--- config.mk ---
export PLATFORM = asap7
export DESIGN_NAME = demux_scan
export DESIGN_NICKNAME = d
export VERILOG_FILES = /design/src/rtl/demux_scan.sv
export SDC_FILE = /design/constraint.sdc
export NUM_CORES = 1
export LEC_CHECK = 0
export ABC_AREA = 1
export BUFFER_PORTS_ARGS = -buffer_cell BUFx2_ASAP7_75t_R
export CORE_MARGIN = 2
export CORE_UTILIZATION = 30
export CORNER = TC
export CTS_BUF_LIST = BUFx4_ASAP7_75t_R BUFx8_ASAP7_75t_R
export DETAILED_ROUTE_END_ITERATION = 6
export PLACE_DENSITY = 0.58
export SETUP_SLACK_MARGIN = 10.0
export SYNTH_ARGS = -nofsm -noshare
export SYNTH_HDL_FRONTEND = slang
export SYNTH_SLANG_ARGS = --single-unit
--- constraint.sdc ---
# times in ps, capacitances in fF
create_clock -name CLK -period 320 [get_ports CLK]
set_input_delay 48 -clock CLK [delete_from_list [all_inputs] [get_ports CLK]]
set_output_delay 48 -clock CLK [all_outputs]
set_load 0.5 [all_outputs]
--- src/rtl/demux_scan.sv ---
// Registered 1:N demux with auto-scan sequencer and one-hot glitch-free outputs.
// Define DEMUX_SCAN_BLANK_EN to blank Y for BLANK cycles after each channel change.
module demux_scan #(
  parameter int N     = 16,
  parameter int SW    = 4,
  parameter int DIV   = 1000,
  parameter int BLANK = 2
) (
  input  logic          CLK,
  input  logic          RST_N,
  input  logic          E,
  input  logic          MODE,
  input  logic [SW-1:0] S,
  input  logic          HOLD,
  output logic [N-1:0]  Y,
  output logic [SW-1:0] IDX,
  output logic          WRAP
);

  localparam int CW = $clog2(DIV);
  localparam logic [CW-1:0] CNT_MAX = CW'(DIV - 1);
  localparam logic [SW-1:0] IDX_MAX = SW'(N - 1);

  if (SW != $clog2(N) || DIV < 2 || BLANK < 1 || BLANK >= DIV)
  begin : g_bad_cfg
    $error("demux_scan: inconsistent N/SW/DIV/BLANK");
  end

  logic [CW-1:0] r_cnt;
  logic [SW-1:0] w_idx_nxt;
  logic [CW-1:0] w_cnt_nxt;
  logic          w_wrap_nxt;
  logic [N-1:0]  w_hot;

  always_comb begin
    w_idx_nxt  = IDX;
    w_cnt_nxt  = r_cnt;
    w_wrap_nxt = 1'b0;
    if (!MODE) begin
      w_idx_nxt = S;
      w_cnt_nxt = '0;
    end else if (HOLD) begin
      w_idx_nxt = IDX;
      w_cnt_nxt = r_cnt;
    end else if (r_cnt == CNT_MAX) begin
      w_idx_nxt  = IDX + SW'(1);
      w_cnt_nxt  = '0;
      w_wrap_nxt = (IDX == IDX_MAX);
    end else begin
      w_cnt_nxt = r_cnt + CW'(1);
    end
  end

  always_comb begin
    w_hot            = '0;
    w_hot[w_idx_nxt] = E;
  end

`ifdef DEMUX_SCAN_BLANK_EN
  typedef enum logic {
    RUN  = 1'b0,
    BLNK = 1'b1
  } st_t;

  localparam int BW = (BLANK > 1) ? $clog2(BLANK) : 1;

  st_t           r_st;
  logic [BW-1:0] r_bcnt;

  // Any IDX change (re)starts the blank window, even mid-blank.
  always_ff @(posedge CLK or negedge RST_N) begin
    if (!RST_N) begin
      r_st   <= RUN;
      r_bcnt <= '0;
      r_cnt  <= '0;
      IDX    <= '0;
      WRAP   <= 1'b0;
      Y      <= '0;
    end else begin
      r_cnt <= w_cnt_nxt;
      IDX   <= w_idx_nxt;
      WRAP  <= w_wrap_nxt;
      if (w_idx_nxt != IDX) begin
        r_st   <= BLNK;
        r_bcnt <= BW'(BLANK - 1);
        Y      <= '0;
      end else if (r_st == BLNK && r_bcnt != '0) begin
        r_bcnt <= r_bcnt - BW'(1);
        Y      <= '0;
      end else begin
        r_st <= RUN;
        Y    <= w_hot;
      end
    end
  end
`else
  always_ff @(posedge CLK or negedge RST_N) begin
    if (!RST_N) begin
      r_cnt <= '0;
      IDX   <= '0;
      WRAP  <= 1'b0;
      Y     <= '0;
    end else begin
      r_cnt <= w_cnt_nxt;
      IDX   <= w_idx_nxt;
      WRAP  <= w_wrap_nxt;
      Y     <= w_hot;
    end
  end
`endif

endmodule

Word-level counts from Yosys, hierarchy flattened
Index checks and enable logic that the tools add are counted.
{"block": "word_totals", "wordCells": 24, "out_inout_bits": 21, "regBits": 31}
{"block": "op_classes", "n_lt_le_gt_ge": 2, "bitwise": 1, "addsub": 2, "n_eq_ne": 3, "n_mux": 11, "n_reduce_logical": 1}
{"op": "10-bit two-way mux", "n": 3}
{"op": "16-bit bitwise AND", "n": 1}
{"op": "4-bit two-way mux", "n": 3}
{"op": "10-bit by 1-bit adder with 10-bit output (second input constant)", "n": 1}
{"op": "10-bit == test (second input constant)", "n": 1}
{"op": "4-bit by 5-bit less-than comparator with 1-bit output (second input constant)", "n": 1}
{"op": "4-bit by 1-bit adder with 4-bit output (second input constant)", "n": 1}
{"op": "1-bit demux with 4-bit select", "n": 1}
{"op": "4-bit == test (second input constant)", "n": 1}
{"op": "4-bit by 1-bit greater-or-equal comparator with 1-bit output (second input constant)", "n": 1}
{"op": "1-bit two-way mux", "n": 4}
{"op": "2-bit inequality test (second input constant)", "n": 1}
{"op": "1-bit logical AND", "n": 1}

Depth between registers and ports, before layout
Gate-level depths: netlist (run 1).
{"block": "depth", "word_depth": 9, "ltp_mapped": 10}

Least setup slack after synthesis (run 1)
OpenSTA, ideal clock, no wires.
{"block": "synth_path", "kind": "reg2reg", "start": "register r_cnt[0]", "end": "register Y[1]", "n_path_buf": 0, "path_slack_ps": 44.9, "path_stages_with_launch": 10, "required_ps": 294.8, "synth_period_minus_slack_ps": 275.1, "arrival_ps": 249.9, "path_cell_list": "DFFASRHQNx1 > NOR2x1 > NAND2x1 > NOR2x2 > NAND2x2 > OAI21x1 > NOR2x1 > NOR2x1 > NAND2x1 > NOR2x1"}
{"block": "synth_via", "elab_chain_cells": 9}
{"item": "start: declaration", "line": "29", "source": "logic [CW-1:0] r_cnt;"}
{"item": "start signal: assignment", "line": "104", "source": "r_cnt <= w_cnt_nxt;"}
{"item": "10-bit == test *", "line": "45", "source": "end else if (r_cnt == CNT_MAX) begin"}
{"item": "4-bit two-way mux *", "line": "45"}
{"item": "4-bit two-way mux *", "line": "42", "source": "end else if (HOLD) begin"}
{"item": "4-bit two-way mux *", "line": "39", "source": "if (!MODE) begin"}
{"item": "4-bit by 5-bit less-than comparator with 1-bit output (implied by the code) or 4-bit by 1-bit greater-or-equal comparator with 1-bit output (tied branches)", "line": "56", "source": "w_hot[w_idx_nxt] = E;"}
{"item": "1-bit logical AND (implied by the code)", "line": "56"}
{"item": "1-bit two-way mux (implied by the code)", "line": "56"}
{"item": "1-bit demux with 4-bit select *", "line": "56"}
{"item": "16-bit bitwise AND (no line) *"}
{"item": "named net w_hot[1]", "line": "33", "source": "logic [N-1:0] w_hot;"}
{"item": "end signal: assignment", "line": "107", "source": "Y <= w_hot;"}
{"item": "end: declaration", "line": "15", "source": "output logic [N-1:0] Y,"}
The timed path passes the listed nets; every way through them passes the cells marked *.
A chain may end at the register's enable or synchronous reset.

Worst setup path in the final report (run 1)
{"block": "layout_path", "start": "register r_cnt[0]", "end": "register Y[8]"}
Same word-level chain as after synthesis.

==> results of run 1 <==
==> per-layer routing <==
metal	part of all wire [%]	track usage [%]	vias to the layer above
M4	7.5	1.40	21
M2	42	7.63	883
M1	-	-	636
M5	3.4	1.38	0
M3	47	6.26	60
M6	0	0	0
M7	0	0	-
==> sequential cells by signal, summed over array words and instances (netlist names) <==
register / cells
r_cnt: 10
IDX: 4
Y: 16
WRAP: 1
==> layout make-up <==
| cell class | instances | area share (%) |
|---|---|---|
| Clock buffer | 6 | 1.92 |
| Clock inverter | 2 | 0.457 |
| Inverter | 43 | 6.86 |
| Multi-Input combinational cell | 103 | 36.7 |
| Sequential cell | 31 | 36.9 |
| Tap cell | 66 | 6.04 |
| Tie cell | 31 | 4.25 |
| Timing Repair Buffer | 30 | 6.91 |
==> metrics by stage <==
step                      power, mW  cells  utilization [%]  area [um^2]
after floorplan               0.115    210                -         27.3
after global placement        0.126    304             37.8         31.1
after detailed placement      0.126    304             37.8         31.1
after CTS                     0.204    312             38.7         31.9
after global routing          0.211    312             38.7         31.9
final                         0.201    312             38.7         31.9
==> power by group through the flow <==
stage | Combinational [mW] | Clock (mW) | Sequential [mW]
finish | 0.0444 | 0.0777 | 0.0790
global route | 0.0477 | 0.0837 | 0.0793
CTS | 0.0452 | 0.0802 | 0.0790
detailed placement | 0.0451 | 0 | 0.0811
global placement | 0.0452 | 0 | 0.0812
floorplan | 0.0342 | 0 | 0.0807
==> Yosys cell counts, types with 3 or more instances <==
| cell type | n | area share (%) |
|---|---|---|
| AOI21x1_ASAP7_75t_R | 8 | 3.6 |
| AND3x1_ASAP7_75t_R | 6 | 2.0 |
| NAND3x1_ASAP7_75t_R | 4 | 2.5 |
| INVx2_ASAP7_75t_R | 4 | 0.90 |
| NOR2x1_ASAP7_75t_R | 23 | 7.8 |
| DFFASRHQNx1_ASAP7_75t_R | 31 | 45 |
| NAND2x1_ASAP7_75t_R | 15 | 5.1 |
| AND2x2_ASAP7_75t_R | 6 | 2.0 |
| OAI21x1_ASAP7_75t_R | 8 | 3.6 |
| NAND2x2_ASAP7_75t_R | 9 | 5.1 |
| OR3x1_ASAP7_75t_R | 3 | 1.0 |
| INVx1_ASAP7_75t_R | 36 | 6.1 |
| AO21x1_ASAP7_75t_R | 6 | 2.0 |
| NOR2x2_ASAP7_75t_R | 5 | 2.8 |
==> cells by family after synthesis <==
logic type	after synthesis
other	1
AOI/OAI and AO/OA	25
DFF	31
buffers and inverters	45
and+or+nand+nor	78
==> final timing paths <==
check / from / to / slack, ps / depth (start not counted)
max: r_cnt[0] / Y[8] / 27 / 8
min: RST_N / Y[6] / 10 / 1
max reg2reg: r_cnt[0] / Y[8] / 27 / 8
min reg2reg: r_cnt[7] / r_cnt[7] / 71 / 1
max in group asynchronous: RST_N / r_cnt[7] / 275 / 1
min in group CLK: HOLD / r_cnt[0] / 27 / 3
==> worst reg2reg max path, delay by kind of cell (launching register included) <==
family,cells,stage delay (ps)
flip-flops,1,84
AND/OR/NAND/NOR,6,150
AO/OA/AOI/OAI,1,26
buffers and inverters,1,13
==> results.ini, run 1 <==
[sta]
final.setup.worst_slack_ps=27.2
hold_violations=0
post-route-min-period_ps=293
fin_crit_sh_pct=91.5
grt_setup_unrepaired=no
slew_viol_final=0
fmax_mhz=3420
tns_ps=0
setup_viol=0
max_slew.worst_pin.slew_ps=139
timing.slew.headroom_pct=56.7
hold_slack_ps=10.0
final.setup_skew_ps=3.40

[synth]
synth_xor_area_share_pct=0
post_synth.cell_area_avg_um2=0.144
synthSimpleGateAreaFrac_pct=34.3
async_sr_flop_fraction_pct=100
synth_compound_area_share_pct=10.7
synth_cell_type_count=27
synth_comb_area_leader=simple AND/OR/NAND/NOR gates
synthesis.area_um2=25.9
synthesis.yosys.warnings=1
synth.yosys.seq_area_share_pct=45.3
post_synthesis_instance_total=180
yosys.area_share.adder_pct=0
synth_flop_cell=DFFASRHQNx1_ASAP7_75t_R
synth-seq-cells=31

[power]
powerDensity_nw_per_um2=6310
seqPwrFrac_pct=39.3
p_comb_share_pct=22.1
clkPwrFrac_pct=38.6
netSwitchingFraction_pct=38.2
internal_power_uw=124
ir_worst_vdd_mv=1.81
total_switching_power_uw=76.9
cellLeakagePower_nw=19.3

[hold_path]
worstHoldPathType=input port to async pin

[critical_path]
most_numerous_cell_on_the_critical_path=NOR2x1_ASAP7_75t_R
worstPathBufferInverterCount=1
crit_family=simple AND/OR/NAND/NOR gates
timing.critical_path.to_type=flop
cp-start-kind=flop
cp_max_fo=4
worst-setup-path-type=flop to flop
critical-path-slowest-cell=DFFASRHQNx1_ASAP7_75t_R
timing.critical_path.arrival_ps=329
required_ps=356
worstPathCellList=NOR3x2 > NAND2x2 > NOR2x2 > NOR2x1 > INVx1 > AOI21x1 > NAND3x1 > NOR2x1
critical_path.max_stage_delay_ps=84

[global_routing]
grt_pass1_vias=1566
global_route_wire_length_before_repair_um=773
grt_start_max_net_pins=32
overflow=0
grt_use_total_pct=3.40

[final_layout]
multi_input_comb_area_um2=11.7
final_cell_mix=36 x INVx1_ASAP7_75t_R, 31 x DFFASRHQNx1_ASAP7_75t_R, 31 x TIEHIx1_ASAP7_75t_R, 29 x BUFx2_ASAP7_75t_R, 23 x NOR2x1_ASAP7_75t_R
final_common_cell=INVx1_ASAP7_75t_R
final-seq-area_um2=11.8
num_antenna_cells=0
drive_gt1_share_pct=28.9
p_r_area_growth_vs_syn_pct=22.9
layout.filler_cells=437
final_net_count=254

[clocking]
cts-htree-levels=2
cts-root-buf=BUFx4_ASAP7_75t_R
latest_clock_arrival_within_the_worst_skew_pair_ps=55
numClockSinks=31
post-cts-setup-buffers=0
cts_tree=done
hold_bufs_at_cts=0
cts-root-to-sink-buffers=2
clk_pin_slew_ps=23
cts_made_buffers=5
cts_repair_resize_count=0

[place]
dp.final_hpwl_um=378
place.port_buffers=29
gp_congestion=0.529
dp_slack_ps=23.3

[outcome]
status=finished clean

[floorplan]
dieWidth_um=13.3
die-area_um2=177
start_util_pct=31.5
row_count=33
top_level_ports=30
die_h_um=13.3
placeableCoreArea_um2=82.3

[routing]
routedWlPerCell_um=1.49
drt_iter0_drc=60
totalWireLength_um=466
remaining_drc_errors=0
via_cell_ratio=5.13
total_vias_in_the_final_route=1600
drt-m2-wl_um=195
drt_first_pass_iters=2
ant_nets=0
m3_wirelength_um=218
m4_wirelength_um=35

[run]
max_cap_violations=0

Power figures use the tool's default switching activity.
==> inputs of run 2 (changes only) <==
--- a/config.mk
+++ b/config.mk
@@ -8,11 +8,11 @@
 export ABC_AREA = 1
 export BUFFER_PORTS_ARGS = -buffer_cell BUFx2_ASAP7_75t_R
 export CORE_MARGIN = 2
-export CORE_UTILIZATION = 30
+export CORE_UTILIZATION = 59
 export CORNER = TC
 export CTS_BUF_LIST = BUFx4_ASAP7_75t_R BUFx8_ASAP7_75t_R
 export DETAILED_ROUTE_END_ITERATION = 6
-export PLACE_DENSITY = 0.58
+export PLACE_DENSITY = 0.92
 export SETUP_SLACK_MARGIN = 10.0
 export SYNTH_ARGS = -nofsm -noshare
 export SYNTH_HDL_FRONTEND = slang
==> run 2 against run 1 <==
Total power shrank 1.2%. Critical path depth stayed put. Setup slack worse by 0.88 ps. Hold slack better by 0.50 ps. Maximum frequency is 0.30% lower. Register-to-register slack about the same. Via count is 1.4% lower. Sequential share of layout area is 0.70 points higher. Largest cell class unchanged.
==> results.ini, run 2 (synthesis gave the netlist of run 1 again) <==
[outcome]
status=finished clean

[critical_path]
timing.critical_path.arrival_ps=328
critical-path-slowest-cell=DFFASRHQNx1_ASAP7_75t_R
timing.critical_path.to_type=flop
r2r_end=Y[4]
worstPathCellList=NOR3x2 > NAND2x2 > NOR2x2 > NOR2x1 > INVx1 > AOI21x1 > NAND3x1 > NOR2x1
r2r.worst_path.cells=8
worst-setup-path-type=flop to flop
cp-start-kind=flop
worstPathBufferInverterCount=1
critical_path.reg2reg.startpoint=r_cnt[0]
critical_path.max_stage_delay_ps=83
required_ps=354
crit_family=simple AND/OR/NAND/NOR gates
most_numerous_cell_on_the_critical_path=NOR2x1_ASAP7_75t_R
cp_max_fo=4
r2r_setup_slack_ps=26

[floorplan]
start_util_pct=63.9
row_count=23
die-area_um2=113
top_level_ports=30
dieWidth_um=10.6
placeableCoreArea_um2=40.6
die_h_um=10.6

[final_layout]
final_area_um2=31.3
stdcell_count=291
num_antenna_cells=0
drive_gt1_share_pct=28.6
p_r_area_growth_vs_syn_pct=20.6
final_net_count=254
top_register=Y
final_cell_mix=36 x INVx1_ASAP7_75t_R, 31 x DFFASRHQNx1_ASAP7_75t_R, 31 x TIEHIx1_ASAP7_75t_R, 29 x BUFx2_ASAP7_75t_R, 23 x NOR2x1_ASAP7_75t_R
layout_top_registers=Y x16, r_cnt x10, IDX x4
final_common_cell=INVx1_ASAP7_75t_R
largest_register_ffs=16

[sta]
fmax_mhz=3410
fin_crit_sh_pct=91.8
hold_violations=0
hold_slack_ps=10.5
slew_viol_final=0
setup_viol=0
grt_setup_unrepaired=no
timing.slew.headroom_pct=56.6
post-route-min-period_ps=294
final.setup_skew_ps=3.14
tns_ps=0
max_slew.worst_pin.slew_ps=139

[global_routing]
grt_use_total_pct=5.10
grt_pass1_vias=1540
overflow=0
grt_start_max_net_pins=32
global_route_wire_length_before_repair_um=729

[place]
numPlacedInstances=284
dp.final_hpwl_um=364
gp_congestion=0.499
dpl_cell_area_um2=30.5
place.port_buffers=29

[clocking]
clk_pin_slew_ps=19
hold_bufs_at_cts=0
cts-htree-levels=2
numClockSinks=31
cts_repair_resize_count=0
cts-root-to-sink-buffers=2
latest_clock_arrival_within_the_worst_skew_pair_ps=53
cts_tree=done
cts-root-buf=BUFx4_ASAP7_75t_R
post-cts-setup-buffers=0
cts_made_buffers=5

[run]
max_cap_violations=0

[power]
clkPwrFrac_pct=37.8
p_total_uw=199
cellLeakagePower_nw=19.3
ir_worst_vdd_mv=2.23
netSwitchingFraction_pct=35.7
seqPwrFrac_pct=39.8
total_switching_power_uw=71.0
powerDensity_nw_per_um2=6360
internal_power_uw=128
p_comb_share_pct=22.4

[routing]
m4_wirelength_um=42
ant_nets=0
total_vias_in_the_final_route=1577
routedWlPerCell_um=1.48
drt-m2-wl_um=157
totalWireLength_um=432
via_cell_ratio=5.42
drt_iter0_drc=27
m3_wirelength_um=217
remaining_drc_errors=0
drt_first_pass_iters=2

[hold_path]
worstHoldPathType=input port to async pin

run 2: cell types whose count changed in the layout (fill, tap and decap cells not counted):
cell and change:
BUFx4_ASAP7_75t_R -1, BUFx8_ASAP7_75t_R +1, INVx4_ASAP7_75t_R -1
run 2: final cells by class:
type	count	area (um^2)
clock buffers	6	0.685
repair buffers	30	2.20
inverters	43	2.19
flip-flops and latches	31	11.8
clock inverters	1	0.0583
well taps	46	1.34
fillers	191	9.30
tie cells	31	1.36
multi-input cells	103	11.7
run 2: per-stage QoR:
step	setup slack (ps)	utilization [%]
finish	26.4	77.1
global route	15.6	77.1
CTS	24.9	77.1
detailed placement	21.9	75.2
global placement	28.0	75.2
floorplan	44.9	-
run 2: power groups by stage:
| stage | Clock, mW | Combinational, mW | Sequential [mW] |
|---|---|---|---|
| floorplan | 0 | 0.0342 | 0.0807 |
| global placement | 0 | 0.0443 | 0.0811 |
| detailed placement | 0 | 0.0448 | 0.0810 |
| CTS | 0.0760 | 0.0449 | 0.0792 |
| global route | 0.0804 | 0.0473 | 0.0793 |
| finish | 0.0751 | 0.0445 | 0.0791 |
run 2: worst max-delay path by stage:
stage | startpoint | end | slack [ps] | cells past startpoint
floorplan | r_cnt[0] | Y[1] | 45 | 9
global placement | r_cnt[0] | Y[0] | 28 | 8
detailed placement | r_cnt[0] | Y[4] | 22 | 8
CTS | r_cnt[0] | Y[4] | 25 | 8
global route | r_cnt[0] | Y[4] | 16 | 8
finish | r_cnt[0] | Y[4] | 26 | 8
run 2: layer usage:
| metal | global-route usage [%] | vias to the layer above | part of all wire (%) |
|---|---|---|---|
| M7 | 0 | - | 0 |
| M6 | 0 | 0 | 0 |
| M5 | 1.85 | 0 | 3.2 |
| M4 | 1.76 | 18 | 9.7 |
| M3 | 10.1 | 90 | 50 |
| M2 | 11.1 | 833 | 36 |
| M1 | - | 636 | - |
==> inputs of run 3 (changes only) <==
--- a/config.mk
+++ b/config.mk
@@ -6,11 +6,12 @@
 export NUM_CORES = 1
 export LEC_CHECK = 0
 export ABC_AREA = 1
-export BUFFER_PORTS_ARGS = -buffer_cell BUFx2_ASAP7_75t_R
+export BUFFER_PORTS_ARGS = -buffer_cell BUFx3_ASAP7_75t_R
 export CORE_MARGIN = 2
 export CORE_UTILIZATION = 59
 export CORNER = TC
 export CTS_BUF_LIST = BUFx4_ASAP7_75t_R BUFx8_ASAP7_75t_R
+export CTS_CLUSTER_DIAMETER = 40
 export DETAILED_ROUTE_END_ITERATION = 6
 export PLACE_DENSITY = 0.92
 export SETUP_SLACK_MARGIN = 10.0
==> run 3 against run 2 <==
Cell area up 1.8%. Largest cell class unchanged. Global-route usage is 0.15 points higher. Hold slack better by 3.5 ps. Clock-buffer cell count stayed put. Non-clock buffer count grew 1. Sequential share of layout area is 0.67 points lower. Highest routed layer unchanged.
==> results.ini, run 3 (synthesis gave the netlist of run 1 again) <==
[power]
clkPwrFrac_pct=38.9
seqPwrFrac_pct=38.3
ir_worst_vdd_mv=2.12
powerDensity_nw_per_um2=6480
cellLeakagePower_nw=20.9
netSwitchingFraction_pct=36.5
p_comb_share_pct=22.8
total_switching_power_uw=75.4
internal_power_uw=131

[final_layout]
p_r_area_growth_vs_syn_pct=22.8
largest_register_ffs=16
num_antenna_cells=0
layout_top_registers=Y x16, r_cnt x10, IDX x4
drive_gt1_share_pct=29.1
final_common_cell=INVx1_ASAP7_75t_R
stdcell_count=293
top_register=Y
final_net_count=255
final_cell_mix=36 x INVx1_ASAP7_75t_R, 31 x DFFASRHQNx1_ASAP7_75t_R, 31 x TIEHIx1_ASAP7_75t_R, 30 x BUFx3_ASAP7_75t_R, 23 x NOR2x1_ASAP7_75t_R

[sta]
max_slew.worst_pin.slew_ps=94.7
final.setup_skew_ps=3.38
fmax_mhz=3390
timing.slew.headroom_pct=70.4
hold_violations=0
setup_viol=0
tns_ps=0
post-route-min-period_ps=295
grt_setup_unrepaired=no
hold_slack_ps=14.0
fin_crit_sh_pct=92.2
slew_viol_final=0

[critical_path]
worst-setup-path-type=flop to flop
timing.critical_path.arrival_ps=332
required_ps=357
cp_max_fo=5
cp-start-kind=flop
timing.critical_path.to_type=flop

[routing]
drt_first_pass_iters=2
totalWireLength_um=449
routedWlPerCell_um=1.53
ant_nets=0
via_cell_ratio=5.64
remaining_drc_errors=0
total_vias_in_the_final_route=1653
drt_iter0_drc=46

[floorplan]
dieWidth_um=10.6
start_util_pct=63.9
row_count=23
die-area_um2=113
placeableCoreArea_um2=40.6
top_level_ports=30
die_h_um=10.6

[global_routing]
grt_pass1_vias=1594
grt_use_total_pct=5.25
global_route_wire_length_before_repair_um=749
overflow=0
grt_start_max_net_pins=32

[run]
max_cap_violations=0

[hold_path]
worstHoldPathType=input port to async pin

[clocking]
clk_pin_slew_ps=21
hold_bufs_at_cts=0
cts-root-to-sink-buffers=2
cts_made_buffers=5
cts-root-buf=BUFx4_ASAP7_75t_R
numClockSinks=31
cts_tree=done
latest_clock_arrival_within_the_worst_skew_pair_ps=54
post-cts-setup-buffers=0
cts_repair_resize_count=0
cts-htree-levels=2

[outcome]
status=finished clean

[place]
gp_congestion=0.495
numPlacedInstances=284
dp.final_hpwl_um=360
place.port_buffers=29

-- run 3: final cells by class --
type / count / area [um^2]
Tap cell: 46 / 1.34
Sequential cell: 31 / 11.8
Multi-Input combinational cell: 103 / 11.7
Timing Repair Buffer: 31 / 2.70
Tie cell: 31 / 1.36
Clock inverter: 2 / 0.131
Inverter: 43 / 2.19
Fill cell: 185 / 8.73
Clock buffer: 6 / 0.685
-- run 3: critical path, stage by stage, from the launching register on --
cell and delay [ps]:
DFFASRHQNx1_ASAP7_75t_R 84, NOR3x2_ASAP7_75t_R 35, NAND2x2_ASAP7_75t_R 30, OAI21x1_ASAP7_75t_R 24, NAND2x1_ASAP7_75t_R 28, NAND2x1_ASAP7_75t_R 18, NAND2x2_ASAP7_75t_R 23, NAND2x2_ASAP7_75t_R 18
NOR2x1_ASAP7_75t_R 15
-- run 3: stage by stage --
stage	power [mW]	setup WS [ps]	instance area (um^2)	util [%]
4_1_cts	0.207	25.8	31.8	78.3
3_3_place_gp	0.127	27.2	31.0	76.3
3_5_place_dp	0.128	22.9	31.0	76.3
5_1_grt	0.214	14.4	31.8	78.5
6_report	0.206	24.9	31.8	78.5
2_1_floorplan	0.115	44.9	27.3	-
-- run 3: power groups by stage --
stage | clock network (mW) | logic [mW] | registers (mW)
3_5_place_dp | 0 | 0.0468 | 0.0811
3_3_place_gp | 0 | 0.0463 | 0.0811
4_1_cts | 0.0807 | 0.0471 | 0.0791
5_1_grt | 0.0848 | 0.0498 | 0.0793
6_report | 0.0802 | 0.0471 | 0.0791
2_1_floorplan | 0 | 0.0342 | 0.0807
-- run 3: worst paths after layout --
path | startpoint | depth (start not counted) | endpoint | slack [ps]
worst max register to register | r_cnt[0] | 8 | Y[13] | 25
max in group asynchronous | RST_N | 2 | r_cnt[1] | 276
worst min register to register | r_cnt[7] | 1 | r_cnt[7] | 72
worst max-delay path | r_cnt[0] | 8 | Y[13] | 25
min in group CLK | MODE | 2 | r_cnt[0] | 22
worst min-delay path | RST_N | 2 | Y[13] | 14
-- run 3: routing by layer --
layer / vias up / GRT usage (%) / wire [um]
M3: 98 / 10.0 / 220
M7: - / 0 / 0
M5: 0 / 2.11 / 16
M2: 897 / 11.4 / 160
M6: 0 / 0 / 0
M1: 638 / - / -
M4: 20 / 2.16 / 52
